$ cat config.mk
export PLATFORM = ihp-sg13g2
export DESIGN_NAME = pulse_generator_flat
export DESIGN_NICKNAME = d
export VERILOG_FILES = /design/src/rtl/pulse_generator_pkg.sv /design/src/rtl/pulse_generator_if.sv /design/src/rtl/pulse_generator_rate_divider.sv /design/src/rtl/pulse_generator.sv /design/src/flat_wrapper.sv
export SDC_FILE = /design/constraint.sdc
export NUM_CORES = 1
export LEC_CHECK = 0
export ABC_AREA = 1
export BUFFER_PORTS_ARGS = -buffer_cell sg13g2_buf_2
export CORE_MARGIN = 18
export CORE_UTILIZATION = 58
export CTS_BUF_LIST = sg13g2_buf_8
export DETAILED_ROUTE_END_ITERATION = 12
export PLACE_DENSITY_LB_ADDON = 0.12
export SYNTH_ARGS = -nofsm -noshare
export SYNTH_HDL_FRONTEND = slang
export SYNTH_SLANG_ARGS = --single-unit
export TNS_END_PERCENT = 100
$ cat constraint.sdc
create_clock -name clk -period 4.24 [get_ports clk]
set_clock_uncertainty 0.05 [all_clocks]
set_input_delay 0.424 -clock clk [delete_from_list [all_inputs] [get_ports clk]]
set_output_delay 0.424 -clock clk [all_outputs]
set_load 0.02 [all_outputs]
$ cat src/rtl/pulse_generator_pkg.sv
// Shared rpm configuration: clock rate and bus widths used by the generator and the counter.
// Latency: n/a (constants only).
// Backpressure: n/a.
package pulse_generator_pkg;

  localparam int CFG_CLK_RATE  = 50_000_000;  // clock frequency in Hz, also the period dividend
  localparam int CFG_RPM_WIDTH = 16;          // width of the rate command
  localparam int CFG_DIV_WIDTH = 32;          // width of period and phase counters

  // Shortest period that still produces a square wave (clk/2).
  localparam int MIN_PERIOD = 2;

endpackage

$ cat src/rtl/pulse_generator_if.sv
// Rate command / pulse output bundle between a rate source and the pulse generator.
// Latency: n/a (wires only).
// Backpressure: none; pulse_rate_change is a level-toggle strobe, no handshake back.
// Ports: pulse_rate, pulse_rate_change (master -> slave); pulse, busy, active (slave -> master).
interface pulse_generator_if
  import pulse_generator_pkg::*;
#(
  parameter int RPM_WIDTH = CFG_RPM_WIDTH
);

  logic [RPM_WIDTH-1:0] pulse_rate;
  logic                 pulse_rate_change;
  logic                 pulse;
  logic                 busy;
  logic                 active;

  modport master (
    output pulse_rate, pulse_rate_change,
    input  pulse, busy, active
  );

  modport slave (
    input  pulse_rate, pulse_rate_change,
    output pulse, busy, active
  );

endinterface

$ cat src/rtl/pulse_generator_rate_divider.sv
// Iterative restoring unsigned divider, one quotient bit per cycle; divide-by-zero yields 0.
// Latency: start sampled at edge T, done/quotient valid after edge T+DIV_WIDTH.
// Backpressure: start is ignored while busy; caller must hold requests until busy is low.
// Ports: clk, rst, start, dividend, divisor in; busy, done (1-cycle), quotient out.
module rate_divider
  import pulse_generator_pkg::*;
#(
  parameter int DIV_WIDTH = CFG_DIV_WIDTH,
  parameter int DEN_WIDTH = CFG_RPM_WIDTH
) (
  input  logic                 clk,
  input  logic                 rst,
  input  logic                 start,
  input  logic [DIV_WIDTH-1:0] dividend,
  input  logic [DEN_WIDTH-1:0] divisor,
  output logic                 busy,
  output logic                 done,
  output logic [DIV_WIDTH-1:0] quotient
);

  localparam int CW = $clog2(DIV_WIDTH + 1);

  logic [DIV_WIDTH-1:0] rem;
  logic [DIV_WIDTH-1:0] quo;   // holds remaining dividend bits, quotient shifts in from the bottom
  logic [DEN_WIDTH-1:0] den;
  logic [CW-1:0]        steps;
  logic [DIV_WIDTH-1:0] den_ext;
  logic [DIV_WIDTH:0]   shifted;
  logic [DIV_WIDTH-1:0] trial;
  logic                 fits;

  always_comb begin
    den_ext = {{(DIV_WIDTH - DEN_WIDTH){1'b0}}, den};
    shifted = {rem, quo[DIV_WIDTH-1]};
    fits    = shifted >= {1'b0, den_ext};
    // When fits, the true difference is below den, so the low bits are exact.
    trial   = shifted[DIV_WIDTH-1:0] - den_ext;
  end

  always_ff @(posedge clk or posedge rst) begin
    if (rst) begin
      rem   <= '0;
      quo   <= '0;
      den   <= '0;
      steps <= '0;
      busy  <= 1'b0;
      done  <= 1'b0;
    end else begin
      done <= 1'b0;
      if (!busy && start) begin
        rem   <= '0;
        quo   <= dividend;
        den   <= divisor;
        steps <= CW'(DIV_WIDTH);
        busy  <= 1'b1;
      end else if (busy) begin
        rem   <= fits ? trial : shifted[DIV_WIDTH-1:0];
        quo   <= {quo[DIV_WIDTH-2:0], fits};
        steps <= steps - CW'(1);
        if (steps == CW'(1)) begin
          busy <= 1'b0;
          done <= 1'b1;
        end
      end
    end
  end

  // A zero divisor runs the full schedule but reports 0.
  assign quotient = (den == '0) ? '0 : quo;

endmodule

$ cat src/rtl/pulse_generator.sv
// Square pulse train at a commanded rate (pulses/s); period = CLK_RATE / rate, clamped to >= 2.
// Latency: toggle seen at edge T -> period applied at T+DIV_WIDTH+1 when idle, first pulse high after T+DIV_WIDTH+2.
// Backpressure: none; requests during a division park in a single last-value-wins slot.
// Ports: clk, rst (async, active-high); bus.slave carries pulse_rate/pulse_rate_change in, pulse/busy/active out.
module pulse_generator
  import pulse_generator_pkg::*;
#(
  parameter int CLK_RATE  = CFG_CLK_RATE,
  parameter int RPM_WIDTH = CFG_RPM_WIDTH,
  parameter int DIV_WIDTH = CFG_DIV_WIDTH
) (
  input  logic             clk,
  input  logic             rst,
  pulse_generator_if.slave bus
);

  logic                 chg_q;
  logic                 req;
  logic                 start;
  logic                 pend;
  logic [RPM_WIDTH-1:0] pend_rate;
  logic [RPM_WIDTH-1:0] div_rate;
  logic                 cur_zero;
  logic                 div_busy;
  logic                 div_done;
  logic [DIV_WIDTH-1:0] quo;
  logic [DIV_WIDTH-1:0] new_period;
  logic [DIV_WIDTH-1:0] period;
  logic [DIV_WIDTH-1:0] nxt_period;
  logic                 nxt_vld;
  logic [DIV_WIDTH-1:0] cnt;
  logic                 active_q;
  logic                 pulse_q;
  logic                 wrap;

  // Any level change on the strobe is a request.
  assign req   = bus.pulse_rate_change != chg_q;
  // A fresh request supersedes the parked one (last value wins).
  assign start = !div_busy && (req || pend);
  assign div_rate = req ? bus.pulse_rate : pend_rate;

  // Rate 0 gives period 0 (stop); any other small quotient is clamped to clk/2.
  assign new_period = cur_zero ? '0
                    : (quo < DIV_WIDTH'(MIN_PERIOD)) ? DIV_WIDTH'(MIN_PERIOD) : quo;

  assign wrap = active_q && (cnt == period - DIV_WIDTH'(1));

  rate_divider #(
    .DIV_WIDTH (DIV_WIDTH),
    .DEN_WIDTH (RPM_WIDTH)
  ) u_div (
    .clk      (clk),
    .rst      (rst),
    .start    (start),
    .dividend (DIV_WIDTH'(CLK_RATE)),
    .divisor  (div_rate),
    .busy     (div_busy),
    .done     (div_done),
    .quotient (quo)
  );

  // Request capture: toggle history, pending slot, zero-rate flag of the running division.
  always_ff @(posedge clk or posedge rst) begin
    if (rst) begin
      chg_q     <= 1'b0;
      pend      <= 1'b0;
      pend_rate <= '0;
      cur_zero  <= 1'b0;
    end else begin
      chg_q <= bus.pulse_rate_change;
      if (req && div_busy) begin
        pend      <= 1'b1;
        pend_rate <= bus.pulse_rate;
      end else if (start) begin
        pend <= 1'b0;
      end
      if (start) cur_zero <= (div_rate == '0);
    end
  end

  // Period application and phase counter. While running, a new period only
  // lands on a wrap so every emitted pulse is full length.
  always_ff @(posedge clk or posedge rst) begin
    if (rst) begin
      period     <= '0;
      nxt_period <= '0;
      nxt_vld    <= 1'b0;
      cnt        <= '0;
      active_q   <= 1'b0;
      pulse_q    <= 1'b0;
    end else begin
      if (div_done && !active_q) begin
        period   <= new_period;
        cnt      <= '0;
        active_q <= (new_period != '0);
        nxt_vld  <= 1'b0;
      end else if (wrap) begin
        cnt <= '0;
        if (div_done) begin
          period   <= new_period;
          active_q <= (new_period != '0);
          nxt_vld  <= 1'b0;
        end else if (nxt_vld) begin
          period   <= nxt_period;
          active_q <= (nxt_period != '0);
          nxt_vld  <= 1'b0;
        end
      end else begin
        if (active_q) cnt <= cnt + DIV_WIDTH'(1);
        if (div_done) begin
          nxt_period <= new_period;
          nxt_vld    <= 1'b1;
        end
      end
      pulse_q <= active_q && (cnt < (period >> 1));
    end
  end

  assign bus.pulse  = pulse_q;
  assign bus.busy   = div_busy;
  assign bus.active = active_q;

endmodule

$ cat src/flat_wrapper.sv
// flat-port wrapper written by rule: the top's interface ports become plain ports
module pulse_generator_flat import pulse_generator_pkg::*;
#(
  parameter int CLK_RATE  = CFG_CLK_RATE,
  parameter int RPM_WIDTH = CFG_RPM_WIDTH,
  parameter int DIV_WIDTH = CFG_DIV_WIDTH
)
  (clk, rst, bus_pulse_rate, bus_pulse_rate_change, bus_pulse, bus_busy, bus_active);
  pulse_generator_if #(.RPM_WIDTH(RPM_WIDTH)) bus_i ();
  input  logic clk;
  input  logic rst;
  input wire logic [$bits(bus_i.pulse_rate)-1:0] bus_pulse_rate;
  input wire logic [$bits(bus_i.pulse_rate_change)-1:0] bus_pulse_rate_change;
  output wire logic [$bits(bus_i.pulse)-1:0] bus_pulse;
  output wire logic [$bits(bus_i.busy)-1:0] bus_busy;
  output wire logic [$bits(bus_i.active)-1:0] bus_active;
  assign bus_i.pulse_rate = bus_pulse_rate;
  assign bus_i.pulse_rate_change = bus_pulse_rate_change;
  assign bus_pulse = bus_i.pulse;
  assign bus_busy = bus_i.busy;
  assign bus_active = bus_i.active;
  pulse_generator #(.CLK_RATE(CLK_RATE), .RPM_WIDTH(RPM_WIDTH), .DIV_WIDTH(DIV_WIDTH)) u_core (.clk(clk), .rst(rst), .bus(bus_i));
endmodule
# ---- Word level (Yosys, flattened, before mapping)
# Cells that the tools add are included.
dict set report word_totals {
  ff_bits 206
  out_inout_bits 3
}
dict set report op_classes {
  addsub 4
  magnitude_cmp 3
  eq_ne 3
  n_mux 33
  bitwise 2
  n_reduce_logical 21
}
# cell count
set ops {}
lappend ops {{32-bit two-way mux} 15}
lappend ops {{32-bit nonzero test} 2}
lappend ops {{33-bit by 16-bit greater-or-equal comparator with 1-bit output} 1}
lappend ops {{32-bit by 1-bit adder with 32-bit output, second input constant} 1}
lappend ops {{32-bit == test} 1}
lappend ops {{16-bit zero test} 2}
lappend ops {{32-bit by 2-bit < comparator with 1-bit output, second input constant} 1}
lappend ops {{32-bit by 31-bit < comparator with 1-bit output} 1}
lappend ops {{32-bit by 1-bit subtractor with 32-bit output, second input constant} 1}
lappend ops {{32-bit by 16-bit subtractor with 32-bit output} 1}
lappend ops {{16-bit two-way mux} 1}
lappend ops {{1-bit two-way mux} 15}
lappend ops {{6-bit two-way mux} 2}
lappend ops {{3-bit nonzero test} 3}
lappend ops {{6-bit by 1-bit == test with 1-bit output, second input constant} 1}
lappend ops {{1-bit logical AND} 6}
lappend ops {{2-bit nonzero test} 3}
lappend ops {{6-bit by 1-bit subtractor with 6-bit output, second input constant} 1}
lappend ops {{3-bit AND reduction} 1}
lappend ops {{1-bit zero test} 2}
lappend ops {{1-bit NOT} 2}
lappend ops {{2-bit AND reduction} 1}
lappend ops {{1-bit logical OR} 1}
lappend ops {{1-bit inequality test} 1}

# ---- Logic depth before layout (Yosys ltp)
# Gate-level depths: netlist of run 1.
dict set report depth {
  ltp_word 9
  ltp_mapped 36
  depth_no_buf 36
}

# ---- Cells and area by module
# A second synthesis of run 1 with hierarchy kept.
dict set report hier_totals {
  hier_cells 1692
  hier_area_um2 22955.0
}
# mod n_inst cells_per_inst area_per_inst_um2
set by_module_without_submodules {}
lappend by_module_without_submodules {pulse_generator 1 1053 13984.7}
lappend by_module_without_submodules {rate_divider 1 639 8970.2}

# ---- Worst setup path before layout of run 1
# No wires, ideal clock.
dict set report synth_path {
  path_kind {register to register}
  from {reg u_core.period[0]}
  to {reg u_core.period[10]}
  arrival_ns 2.894
  required_ns 4.072
  slack_ns 1.178
  path_stages_with_launch 27
  n_path_buf 4
  synth_period_minus_slack_ns 3.062
  cell_sequence {dfrbpq_1 > nor2_2 > nand4_1 > nor3_2 > nand4_1 > buf_4 > nor3_2 > nand4_1 > nor3_2 > nand4_1 > nor3_2 > nand4_1 > nor3_2 > nand3_1 > nor2_2 > nand2_2 > nand2b_2 > nand2_2 > nor2_2 > nand3_1 > buf_4 > o21ai_1 > buf_8 > nand2_2 > buf_8 > nand2_2 > nand2_2}
}
dict set report synth_via {
  elab_chain_cells 5
}
# item line
set synth_lines {}
lappend synth_lines {{start: declaration} pulse_generator.sv:28} ;# logic [DIV_WIDTH-1:0] period;
lappend synth_lines {{start signal: assignment} pulse_generator.sv:93} ;# period <= new_period;
lappend synth_lines {{start signal: assignment} pulse_generator.sv:100} ;# period <= new_period;
lappend synth_lines {{start signal: assignment} pulse_generator.sv:104} ;# period <= nxt_period;
lappend synth_lines {{32-bit by 1-bit subtractor with 32-bit output} pulse_generator.sv:46} ;# assign wrap = active_q && (cnt == period - DIV_WIDTH'(1));
lappend synth_lines {{32-bit == test} pulse_generator.sv:46}
lappend synth_lines {{1-bit logical AND} pulse_generator.sv:46}
lappend synth_lines {{2-bit nonzero test (no source line)} n/a}
lappend synth_lines {{2-bit AND reduction (no source line)} n/a}
# Every way passes these cells.
# A chain may end at the register's enable or synchronous reset.

# ---- Final worst setup path of run 1
dict set report layout_path {
  from {reg u_core.period[1]}
  to {reg u_core.nxt_period[25]}
}
dict set report layout_via {
  elab_chain_cells 5
}
# item line
set layout_lines {}
lappend layout_lines {{32-bit by 1-bit subtractor with 32-bit output} pulse_generator.sv:46}
lappend layout_lines {{32-bit == test} pulse_generator.sv:46}
lappend layout_lines {{1-bit logical AND} pulse_generator.sv:46}
lappend layout_lines {{1-bit NOT (no source line)} n/a}
lappend layout_lines {{3-bit AND reduction (no source line)} n/a}
lappend layout_lines {{end signal: assignment} pulse_generator.sv:111} ;# nxt_period <= new_period;
lappend layout_lines {{end: declaration} pulse_generator.sv:29} ;# logic [DIV_WIDTH-1:0] nxt_period;
# Every way passes these cells.

==> impl_metrics.py, run 1 <==
metrics = {
    "clock_network": {
        "htree_levels": 2,
        "cts_tree": "done",
        "clock-sinks": 206,
        "cts_root_buf": "buf_8",
        "cts_buffer_depth": 3,
        "worstSkewPairLatency_ps": 270,
        "path_clk_slew_ps": 30,
        "numCtsBuffers": 31,
    },
    "logic_synthesis": {
        "ys_ff_latch": 206,
        "synth_sequential_area_ratio_pct": 46.7,
        "yosysUniqueCellTypes": 31,
        "syn-cell-area_mm2": 0.0216,
        "synth_area_per_cell_um2": 13.9,
        "yosysWarnings": 1,
        "synthCells": 1558,
        "syn-num-nets": 1577,
    },
    "floorplanning": {
        "dieArea_mm2": 0.0525,
        "rows": 50,
        "start_util_pct": 59.4,
        "die_w_um": 229,
        "die_h_um": 229,
        "io_pins": 22,
        "taps": 0,
        "core_mm2": 0.0364,
    },
    "global_route": {
        "antenna_found_initial": 0,
        "grt_pass1_vias": 9860,
        "use_metal3_pct": 13.5,
        "gr-total-overflow": 0,
        "grt_max_degree": 9,
        "busiest_layer": "Metal2",
        "gr-usage-all-layers_pct": 8.70,
        "metal2_usage_pct": 22.2,
        "grt_pass1_wl_mm": 57.0,
        "grtUsagemetal4_pct": 0,
    },
    "placement": {
        "hpwl_mm": 26.5,
        "gp_congestion": 0.480,
        "placed_area_mm2": 0.0221,
        "dp_cells": 1633,
        "portBuffers": 21,
    },
    "route": {
        "drt-total-wl_mm": 33.9,
        "drtPass1Iterations": 4,
        "drt_drc_violations_left": 0,
        "antenna_left": 0,
        "vias_per_cell": 5.97,
        "vias": 9974,
        "drt_iter0_drc": 341,
        "wl_per_cell_um": 20.3,
    },
    "sta": {
        "whs_ps": 203,
        "final-setup-viol-count": 0,
        "slew-limit-headroom_pct": 86.9,
        "finalCritPeriodShare_pct": 88.1,
        "grt_setup_unrepaired": "false",
        "min_period_ps": 3740,
        "drv_fanout": 0,
        "tightestPinTransition_ps": 329,
        "tns_ps": 0,
        "drv_slew": 0,
        "finalHoldViolCount": 0,
        "fmaxAchievable_ghz": 0.268,
    },
    "power_and_ir_drop": {
        "p_leak_uw": 0.955,
        "power_density_mw_per_mm2": 326,
        "vdd_drop_max_mv": 10.7,
    },
    "layout": {
        "syn_to_final_growth_pct": 5.82,
        "drive_gt1_share_pct": 9.40,
        "fillCellCount": 1921,
        "layout_common_cells": "nand2_1 (359), dfrbpq_1 (206), o21ai_1 (167), inv_1 (167), buf_1 (124)",
        "layout_commonest_cell": "nand2_1",
        "layout.cells.non_filler": 1671,
        "n_antenna_cell": 0,
        "design_area_mm2": 0.0229,
        "final_util_pct": 62.9,
        "final_nets": 1689,
    },
    "critical_path": {
        "critPathRequiredTime_ps": 4330,
        "crit_type": "register to register",
        "r2r_slack_ps": 500,
        "cp_max_fo": 8,
        "cp-start-kind": "register",
        "crit_path_end_kind": "register",
        "worstPathArrival_ps": 3830,
    },
    "run": {
        "drv_cap": 0,
    },
    "hold_path": {
        "hold_class": "input port to register",
    },
    "status": {
        "status": "complete, no violations",
    },
}
[layout make-up]
type	instances	area (um^2)	area share, %
sequential	206	10100	44.1
inverter	179	996	4.35
clock inverter	1	7.26	0.0317
clock buffer	33	778	3.40
multi-input combinational	1099	9830	42.9
timing repair buffer	153	1180	5.17
[routing by layer]
metal	vias up	wire [um]
Metal5	-	0
Metal4	0	800
Metal3	138	14400
Metal2	4353	18700
Metal1	5483	-
[Yosys cell counts]
library cell	instances	share of area (%)
buf_2	12	0.50
buf_1	50	1.7
and2_1	4	0.17
o21ai_1	167	7.0
nand2_1	359	12
nand3_1	88	3.7
a221oi_1	2	0.13
nor4_1	27	1.4
nor3_2	5	0.38
nor3_1	14	0.59
nor2b_1	8	0.34
buf_4	5	0.34
xnor2_1	43	2.9
a22oi_1	31	1.6
dfrbpq_1	206	47
inv_1	167	4.2
xor2_1	6	0.40
mux2_1	6	0.50
nand2b_1	12	0.50
buf_8	7	0.76
nand2_2	72	3.6
nand2b_2	1	0.067
nand4_1	44	2.2
nand3b_1	7	0.41
a21oi_1	71	3.0
a21o_1	1	0.059
nor2_1	123	4.1
inv_2	12	0.40
nor2_2	4	0.20
or2_1	2	0.084
and3_1	2	0.12
[kinds of logic after synthesis]
group	synth area share, %
and+or+nand+nor	29.9
AOI/OAI and AO/OA	11.7
buffers and inverters	7.89
DFF	46.7
xor gates and xnor gates	3.29
muxes	0.503
[path summary, 6_finish.rpt]
path | startpoint | end | depth (start not counted)
max | u_core.period[1]$_DFFE_PP0P_ | u_core.nxt_period[25]$_DFFE_PP0P_ | 25
max reg2reg | u_core.period[1]$_DFFE_PP0P_ | u_core.nxt_period[25]$_DFFE_PP0P_ | 25
min | bus_pulse_rate_change | u_core.chg_q$_DFF_PP0_ | 1
min in group asynchronous | rst | u_core.u_div.rem[22]$_DFFE_PP0P_ | 2
min reg2reg | u_core.pend_rate[11]$_DFFE_PP0P_ | u_core.pend_rate[11]$_DFFE_PP0P_ | 2
max in group asynchronous | rst | u_core.cnt[6]$_DFFE_PP0P_ | 7
[flip-flops by register name (all words and copies together) (netlist names)]
name	count
u_core.bus.active	1
u_core.bus.pulse	1
u_core.chg_q	1
u_core.cnt	32
u_core.cur_zero	1
u_core.nxt_period	32
u_core.nxt_vld	1
u_core.pend	1
u_core.pend_rate	16
u_core.period	32
u_core.u_div.busy	1
u_core.u_div.den	16
u_core.u_div.done	1
u_core.u_div.quo	32
u_core.u_div.rem	32
u_core.u_div.steps	6
[worst max-delay path, cell delays in order (launching register included)]
cell	delay, ps
dfrbpq_1	210
nor2_2	110
nand4_1	190
nor3_2	180
nand4_1	280
nor3_2	150
nand4_1	210
nor3_2	140
nand4_1	200
nor3_2	140
nand4_1	150
buf_2	120
nor3_2	100
nand3_1	180
nor2_2	100
nand2_2	80
nand2b_2	40
nand2_2	50
nor2_2	60
nand3_1	100
buf_1	160
nand3_1	120
buf_1	180
buf_1	180
nand2_1	80
o21ai_1	40
[what timing repair did]
item | 4_1_cts | 5_1_grt
setup buffers | 0 | 4
endpoints found under the setup margin | 0 | 19
hold buffers | 0 | 0
hold endpoints to repair | 0 | 0
resized for setup | 0 | 0
[power breakdown]
group          internal (uW)  total, uW  switching, uW
combinational           1140       2760           1620
sequential              3380       3650            266
clock                    574       1040            469
total                   5100       7460           2360
[per-stage QoR]
stage | total power, uW | worst slack [ps]
2_1_floorplan | 5890 | 67.5
3_3_place_gp | 6320 | 552
3_5_place_dp | 6390 | 430
4_1_cts | 7430 | 410
5_1_grt | 7990 | 49.9
6_report | 7460 | 503
Note: power is estimated with default switching activity, not from simulation.
==> run 2, diff against run 1 <==
CORE_MARGIN = 20   (was 18)
==> run 2 against run 1 <==
Effect of this change:
- design area is 0.26% lower
- power is 0.25% higher
- critical path type unchanged
- clock power hardly changed
- global-route usage is 0.16 points lower
==> impl_metrics.py, run 2 (same netlist as run 1, synthesis figures left out) <==
metrics = {
    "status": {
        "status": "complete, no violations",
    },
    "sta": {
        "grt_setup_unrepaired": "false",
        "tns_ps": 0,
        "setup_ws_ps": 353,
        "fmaxAchievable_ghz": 0.257,
        "drv_slew": 0,
        "final-setup-viol-count": 0,
        "tightestPinTransition_ps": 503,
        "drv_fanout": 0,
        "finalCritPeriodShare_pct": 91.7,
        "finalHoldViolCount": 0,
        "slew-limit-headroom_pct": 79.9,
        "min_period_ps": 3890,
    },
    "critical_path": {
        "r2r_slack_ps": 350,
        "worstPathArrival_ps": 3990,
        "critPathRequiredTime_ps": 4340,
        "crit_path_end_kind": "register",
        "cpPeakStageDelay_ps": 250,
        "cp_max_fo": 8,
        "r2r-start": "u_core.period[0]$_DFFE_PP0P_",
        "cp-start-kind": "register",
        "cp_num_buf_inv": 2,
        "critical_path.cell_chain": "nor2_2 > nand4_1 > nor3_2 > nand4_1 > nor3_2 > nand4_1 > nor3_2 > nand4_1 > nor3_2 > nand4_1 > nor3_2 > nand3_1 > nor2_2 > nand2_2 > nand2b_2 > nand2_2 > nor2_2 > nand3_1 > o21ai_1 > nand2_2 > buf_2 > buf_2 > nand2_2 > nand2_2",
        "crit_slowest_cell": "nand4_1",
        "crit_type": "register to register",
        "worst_r2r_endpoint": "u_core.period[4]$_DFFE_PP0P_",
        "cp_top_family": "simple AND/OR/NAND/NOR gates",
        "reg2regPathDepth": 24,
    },
    "clock_network": {
        "cts_buffer_depth": 3,
        "cts_hold_buf": 0,
        "cts_tree": "done",
        "numCtsBuffers": 31,
        "htree_levels": 2,
        "clock-sinks": 206,
        "cts_root_buf": "buf_8",
        "worstSkewPairLatency_ps": 270,
        "path_clk_slew_ps": 30,
    },
    "power_and_ir_drop": {
        "vdd_drop_max_mv": 7.53,
        "p_leak_uw": 0.950,
        "power_density_mw_per_mm2": 327,
    },
    "run": {
        "drv_cap": 0,
    },
    "route": {
        "wl_per_cell_um": 21.1,
        "antenna_left": 0,
        "metal4_length_um": 734,
        "drt_drc_violations_left": 0,
        "drt_iter0_drc": 442,
        "routed-wl-metal3_mm": 14.6,
        "vias_per_cell": 6.05,
        "drtPass1Iterations": 4,
        "vias": 10100,
        "wl_metal2_mm": 19.8,
        "drt-total-wl_mm": 35.1,
    },
    "placement": {
        "gp_congestion": 0.490,
        "hpwl_mm": 27.3,
        "dp_slack_ps": 309,
        "portBuffers": 21,
    },
    "floorplanning": {
        "io_pins": 22,
        "rows": 50,
        "core_mm2": 0.0364,
        "dieArea_mm2": 0.0543,
        "start_util_pct": 59.4,
        "taps": 0,
        "die_h_um": 233,
        "die_w_um": 233,
    },
    "global_route": {
        "antenna_found_initial": 0,
        "gr-usage-all-layers_pct": 8.54,
        "gr-total-overflow": 0,
        "grt_pass1_vias": 9919,
        "grt_max_degree": 9,
        "grt_pass1_wl_mm": 58.3,
    },
    "layout": {
        "drive_gt1_share_pct": 9.06,
        "layout_commonest_cell": "nand2_1",
        "n_antenna_cell": 0,
        "syn_to_final_growth_pct": 5.55,
        "final_nets": 1685,
        "final_util_pct": 62.7,
        "layout_common_cells": "nand2_1 (359), dfrbpq_1 (206), o21ai_1 (167), inv_1 (167), buf_1 (126)",
    },
    "hold_path": {
        "min_path_cells": 1,
        "min_from": "bus_pulse_rate_change",
        "hold_class": "input port to register",
        "worstHoldEndpoint": "u_core.chg_q$_DFF_PP0_",
    },
}
[run 2: changes by cell type in the layout (fill, tap and decap cells not counted)]
cell / previous run / this run
buf_1: 124 / 126
buf_2: 27 / 23
buf_4: 1 / 0
buf_8: 34 / 33
[run 2: timing repair]
action	in CTS	in global routing
setup buffers	0	5
resized for setup	0	0
setup endpoints to repair	0	37
[run 2: layout make-up]
class                      instances  area [um^2]
sequential                       206        10100
clock inverter                     1         7.26
inverter                         179          996
timing repair buffer             149         1120
fill                            1951        13600
multi-input combinational       1099         9830
clock buffer                      33          778
[run 2: worst max-delay path by stage]
stage          depth (start not counted)  slack [ps]                    startpoint                       endpoint
2_1_floorplan                          1          70                           rst  u_core.bus.active$_DFFE_PP0P_
3_3_place_gp                          24         460  u_core.period[0]$_DFFE_PP0P_   u_core.period[5]$_DFFE_PP0P_
3_5_place_dp                          24         310  u_core.period[1]$_DFFE_PP0P_   u_core.period[4]$_DFFE_PP0P_
4_1_cts                               24         300  u_core.period[0]$_DFFE_PP0P_   u_core.period[4]$_DFFE_PP0P_
5_1_grt                               24          20  u_core.period[0]$_DFFE_PP0P_   u_core.period[4]$_DFFE_PP0P_
6_report                              24         350  u_core.period[0]$_DFFE_PP0P_   u_core.period[4]$_DFFE_PP0P_
[run 2: per-layer routing]
layer | vias to the layer above | share of wire (%) | GRT usage, %
Metal4 | 0 | 2.1 | 0
Metal5 | - | 0 | 0
Metal3 | 162 | 41 | 12.7
Metal1 | 5472 | - | -
Metal2 | 4451 | 56 | 22.5
[run 2: through the flow]
| stage | total power [uW] | cell area (um^2) | hold WS (ps) | cells |
|---|---|---|---|---|
| 2_1_floorplan | 5890 | 21600 | 218 | 1558 |
| 3_3_place_gp | 6290 | 22000 | 227 | 1628 |
| 3_5_place_dp | 6390 | 22000 | 231 | 1628 |
| 4_1_cts | 7440 | 22800 | 182 | 1662 |
| 5_1_grt | 7980 | 22800 | 176 | 1667 |
| 6_report | 7470 | 22800 | 204 | 1667 |
[run 2: power by group]
part | switching, uW | internal, uW
sequential | 272 | 3380
combinational | 1640 | 1130
clock | 472 | 574
total | 2390 | 5090
[run 2: worst reg2reg max path: cells and delay by family (launching register included)]
family / cells / stage delay [ps]
buffers and inverters: 2 / 330
and+or+nand+nor: 21 / 2980
AOI/OAI and AO/OA: 1 / 210
DFF: 1 / 220
==> run 3, diff against run 2 <==
--- a/config.mk
+++ b/config.mk
@@ -9,3 +9,2 @@
 export BUFFER_PORTS_ARGS = -buffer_cell sg13g2_buf_2
-export CORE_MARGIN = 20
 export CORE_UTILIZATION = 58
--- a/constraint.sdc
+++ b/constraint.sdc
@@ -4,2 +4,2 @@
 set_output_delay 0.424 -clock clk [all_outputs]
-set_load 0.02 [all_outputs]
+set_load 0.1 [all_outputs]
==> run 3 against run 2 <==
Effect of this change:
- die area decreased by 4.2%
- clock power about the same
- sequential share of layout area shrank 0.13 points
- hold slack better by 3.0 ps
- sequential cell count unchanged
- wire length decreased by 1.8%
- critical path depth decreased by 1
- final cell count rose by 0.18%
- sequential power barely moved
- via count is 0.78% lower
- global-route usage up 0.45 points
==> impl_metrics.py, run 3 (same netlist as run 1, synthesis figures left out) <==
metrics = {
    "clock_network": {
        "worstSkewPairLatency_ps": 270,
        "path_clk_slew_ps": 30,
        "postCtsSetupRepairBufs": 0,
        "htree_levels": 2,
        "cts_root_buf": "buf_8",
        "cts_tree": "done",
        "numCtsBuffers": 31,
        "clock-sinks": 206,
        "cts_hold_buf": 0,
        "cts_resized": 0,
        "cts_buffer_depth": 3,
    },
    "sta": {
        "tightestPinTransition_ps": 525,
        "whs_ps": 207,
        "tns_ps": 0,
        "slew-limit-headroom_pct": 79.1,
        "drv_fanout": 0,
        "finalHoldViolCount": 0,
        "min_period_ps": 3720,
        "finalCritPeriodShare_pct": 87.7,
        "fmaxAchievable_ghz": 0.269,
        "drv_slew": 0,
        "final-setup-viol-count": 0,
        "grt_setup_unrepaired": "false",
    },
    "critical_path": {
        "cp_top_family": "simple AND/OR/NAND/NOR gates",
        "cp-start-kind": "register",
        "crit_path_end_kind": "register",
        "worstPathArrival_ps": 3810,
        "reg2regPathDepth": 23,
        "critical_path.cell_chain": "nor2_2 > nand4_1 > nor3_2 > nand4_1 > nor3_2 > nand4_1 > nor3_2 > nand4_1 > nor3_2 > nand4_1 > nor3_2 > nand3_1 > nor2_2 > nand2_2 > nand3_1 > nand2_1 > nand3_1 > buf_1 > buf_1 > buf_1 > buf_1 > nand4_1 > o21ai_1",
        "crit_cells": 23,
        "cp_max_fo": 8,
        "crit_slowest_cell": "nand4_1",
        "critPathRequiredTime_ps": 4330,
        "cp_num_buf_inv": 4,
        "crit_type": "register to register",
        "worst_path_most_repeated_cell": "nand4_1",
        "cpPeakStageDelay_ps": 230,
    },
    "placement": {
        "portBuffers": 21,
        "gp_congestion": 0.488,
        "dp_cells": 1631,
        "hpwl_mm": 27.3,
    },
    "floorplanning": {
        "rows": 50,
        "start_util_pct": 59.4,
        "die_w_um": 228,
        "core_mm2": 0.0364,
        "die_h_um": 228,
        "dieArea_mm2": 0.0520,
        "io_pins": 22,
        "taps": 0,
    },
    "global_route": {
        "gr-total-overflow": 0,
        "gr-usage-all-layers_pct": 9.00,
        "antenna_found_initial": 0,
        "grt_pass1_wl_mm": 58.2,
        "grt_max_degree": 9,
        "grt_pass1_vias": 9891,
    },
    "power_and_ir_drop": {
        "p_leak_uw": 0.950,
        "switching_power_uw": 2380,
        "power.internal_uw": 5080,
        "comb_power_share_pct": 37.1,
        "vdd_drop_max_mv": 10.8,
        "power_frac_clock_pct": 13.9,
        "power_density_mw_per_mm2": 326,
        "switching_share_pct": 31.9,
        "power_frac_seq_pct": 49.0,
    },
    "route": {
        "drt-total-wl_mm": 34.5,
        "vias": 10000,
        "drt_drc_violations_left": 0,
        "vias_per_cell": 5.99,
        "wl_per_cell_um": 20.6,
        "drtPass1Iterations": 5,
        "drt_iter0_drc": 497,
        "antenna_left": 0,
    },
    "layout": {
        "layout_common_cells": "nand2_1 (359), dfrbpq_1 (206), o21ai_1 (167), inv_1 (167)",
        "drive_gt1_share_pct": 9.40,
        "fillCellCount": 1921,
        "n_antenna_cell": 0,
        "final_nets": 1688,
        "syn_to_final_growth_pct": 5.86,
        "layout.cells.non_filler": 1670,
        "layout_commonest_cell": "nand2_1",
    },
    "run": {
        "drv_cap": 0,
    },
    "hold_path": {
        "min_path_cells": 1,
        "hold_class": "input port to register",
    },
    "status": {
        "status": "complete, no violations",
    },
}
-- run 3: final cells by class --
cell class	count	area (um^2)	share of cell area [%]
sequential	206	10100	44.1
multi-input combinational	1099	9830	42.9
timing repair buffer	152	1190	5.21
inverter	179	996	4.35
clock buffer	33	778	3.40
clock inverter	1	7.26	0.0317
-- run 3: worst paths after layout --
check	from	endpoint	slack (ps)
setup / recovery	u_core.period[0]$_DFFE_PP0P_	u_core.cnt[4]$_DFFE_PP0P_	520
hold / removal	bus_pulse_rate_change	u_core.chg_q$_DFF_PP0_	210
setup reg to reg	u_core.period[0]$_DFFE_PP0P_	u_core.cnt[4]$_DFFE_PP0P_	520
hold reg to reg	u_core.pend_rate[0]$_DFFE_PP0P_	u_core.pend_rate[0]$_DFFE_PP0P_	240
max in group asynchronous	rst	u_core.nxt_period[11]$_DFFE_PP0P_	2730
min in group asynchronous	rst	u_core.u_div.rem[30]$_DFFE_PP0P_	380
-- run 3: metrics by stage --
stage	worst slack (ps)	instance area (um^2)	util (%)	power, uW
after global routing	16.6	22900	62.9	7990
after floorplan	67.5	21600	-	5900
after CTS	268	22900	62.8	7450
final	522	22900	62.9	7460
after global placement	461	22100	60.7	6330
after detailed placement	277	22100	60.7	6410
-- run 3: power by group through the flow --
stage               Sequential [uW]  Combinational [uW]  Clock [uW]
floorplan                      3640                2260           0
global placement               3670                2660           0
detailed placement             3680                2730           0
CTS                            3660                2740        1050
global route                   3710                3160        1130
finish                         3650                2770        1040
-- run 3: metal layers --
metal   vias to the layer above  part of all wire [%]  track usage [%]  wire length [um]
Metal2                     4326                    55             23.2             18900
Metal4                        0                   2.8                0               975
Metal3                      191                    42             13.7             14600
Metal5                        -                     0                0                 0
Metal1                     5489                     -                -                 -
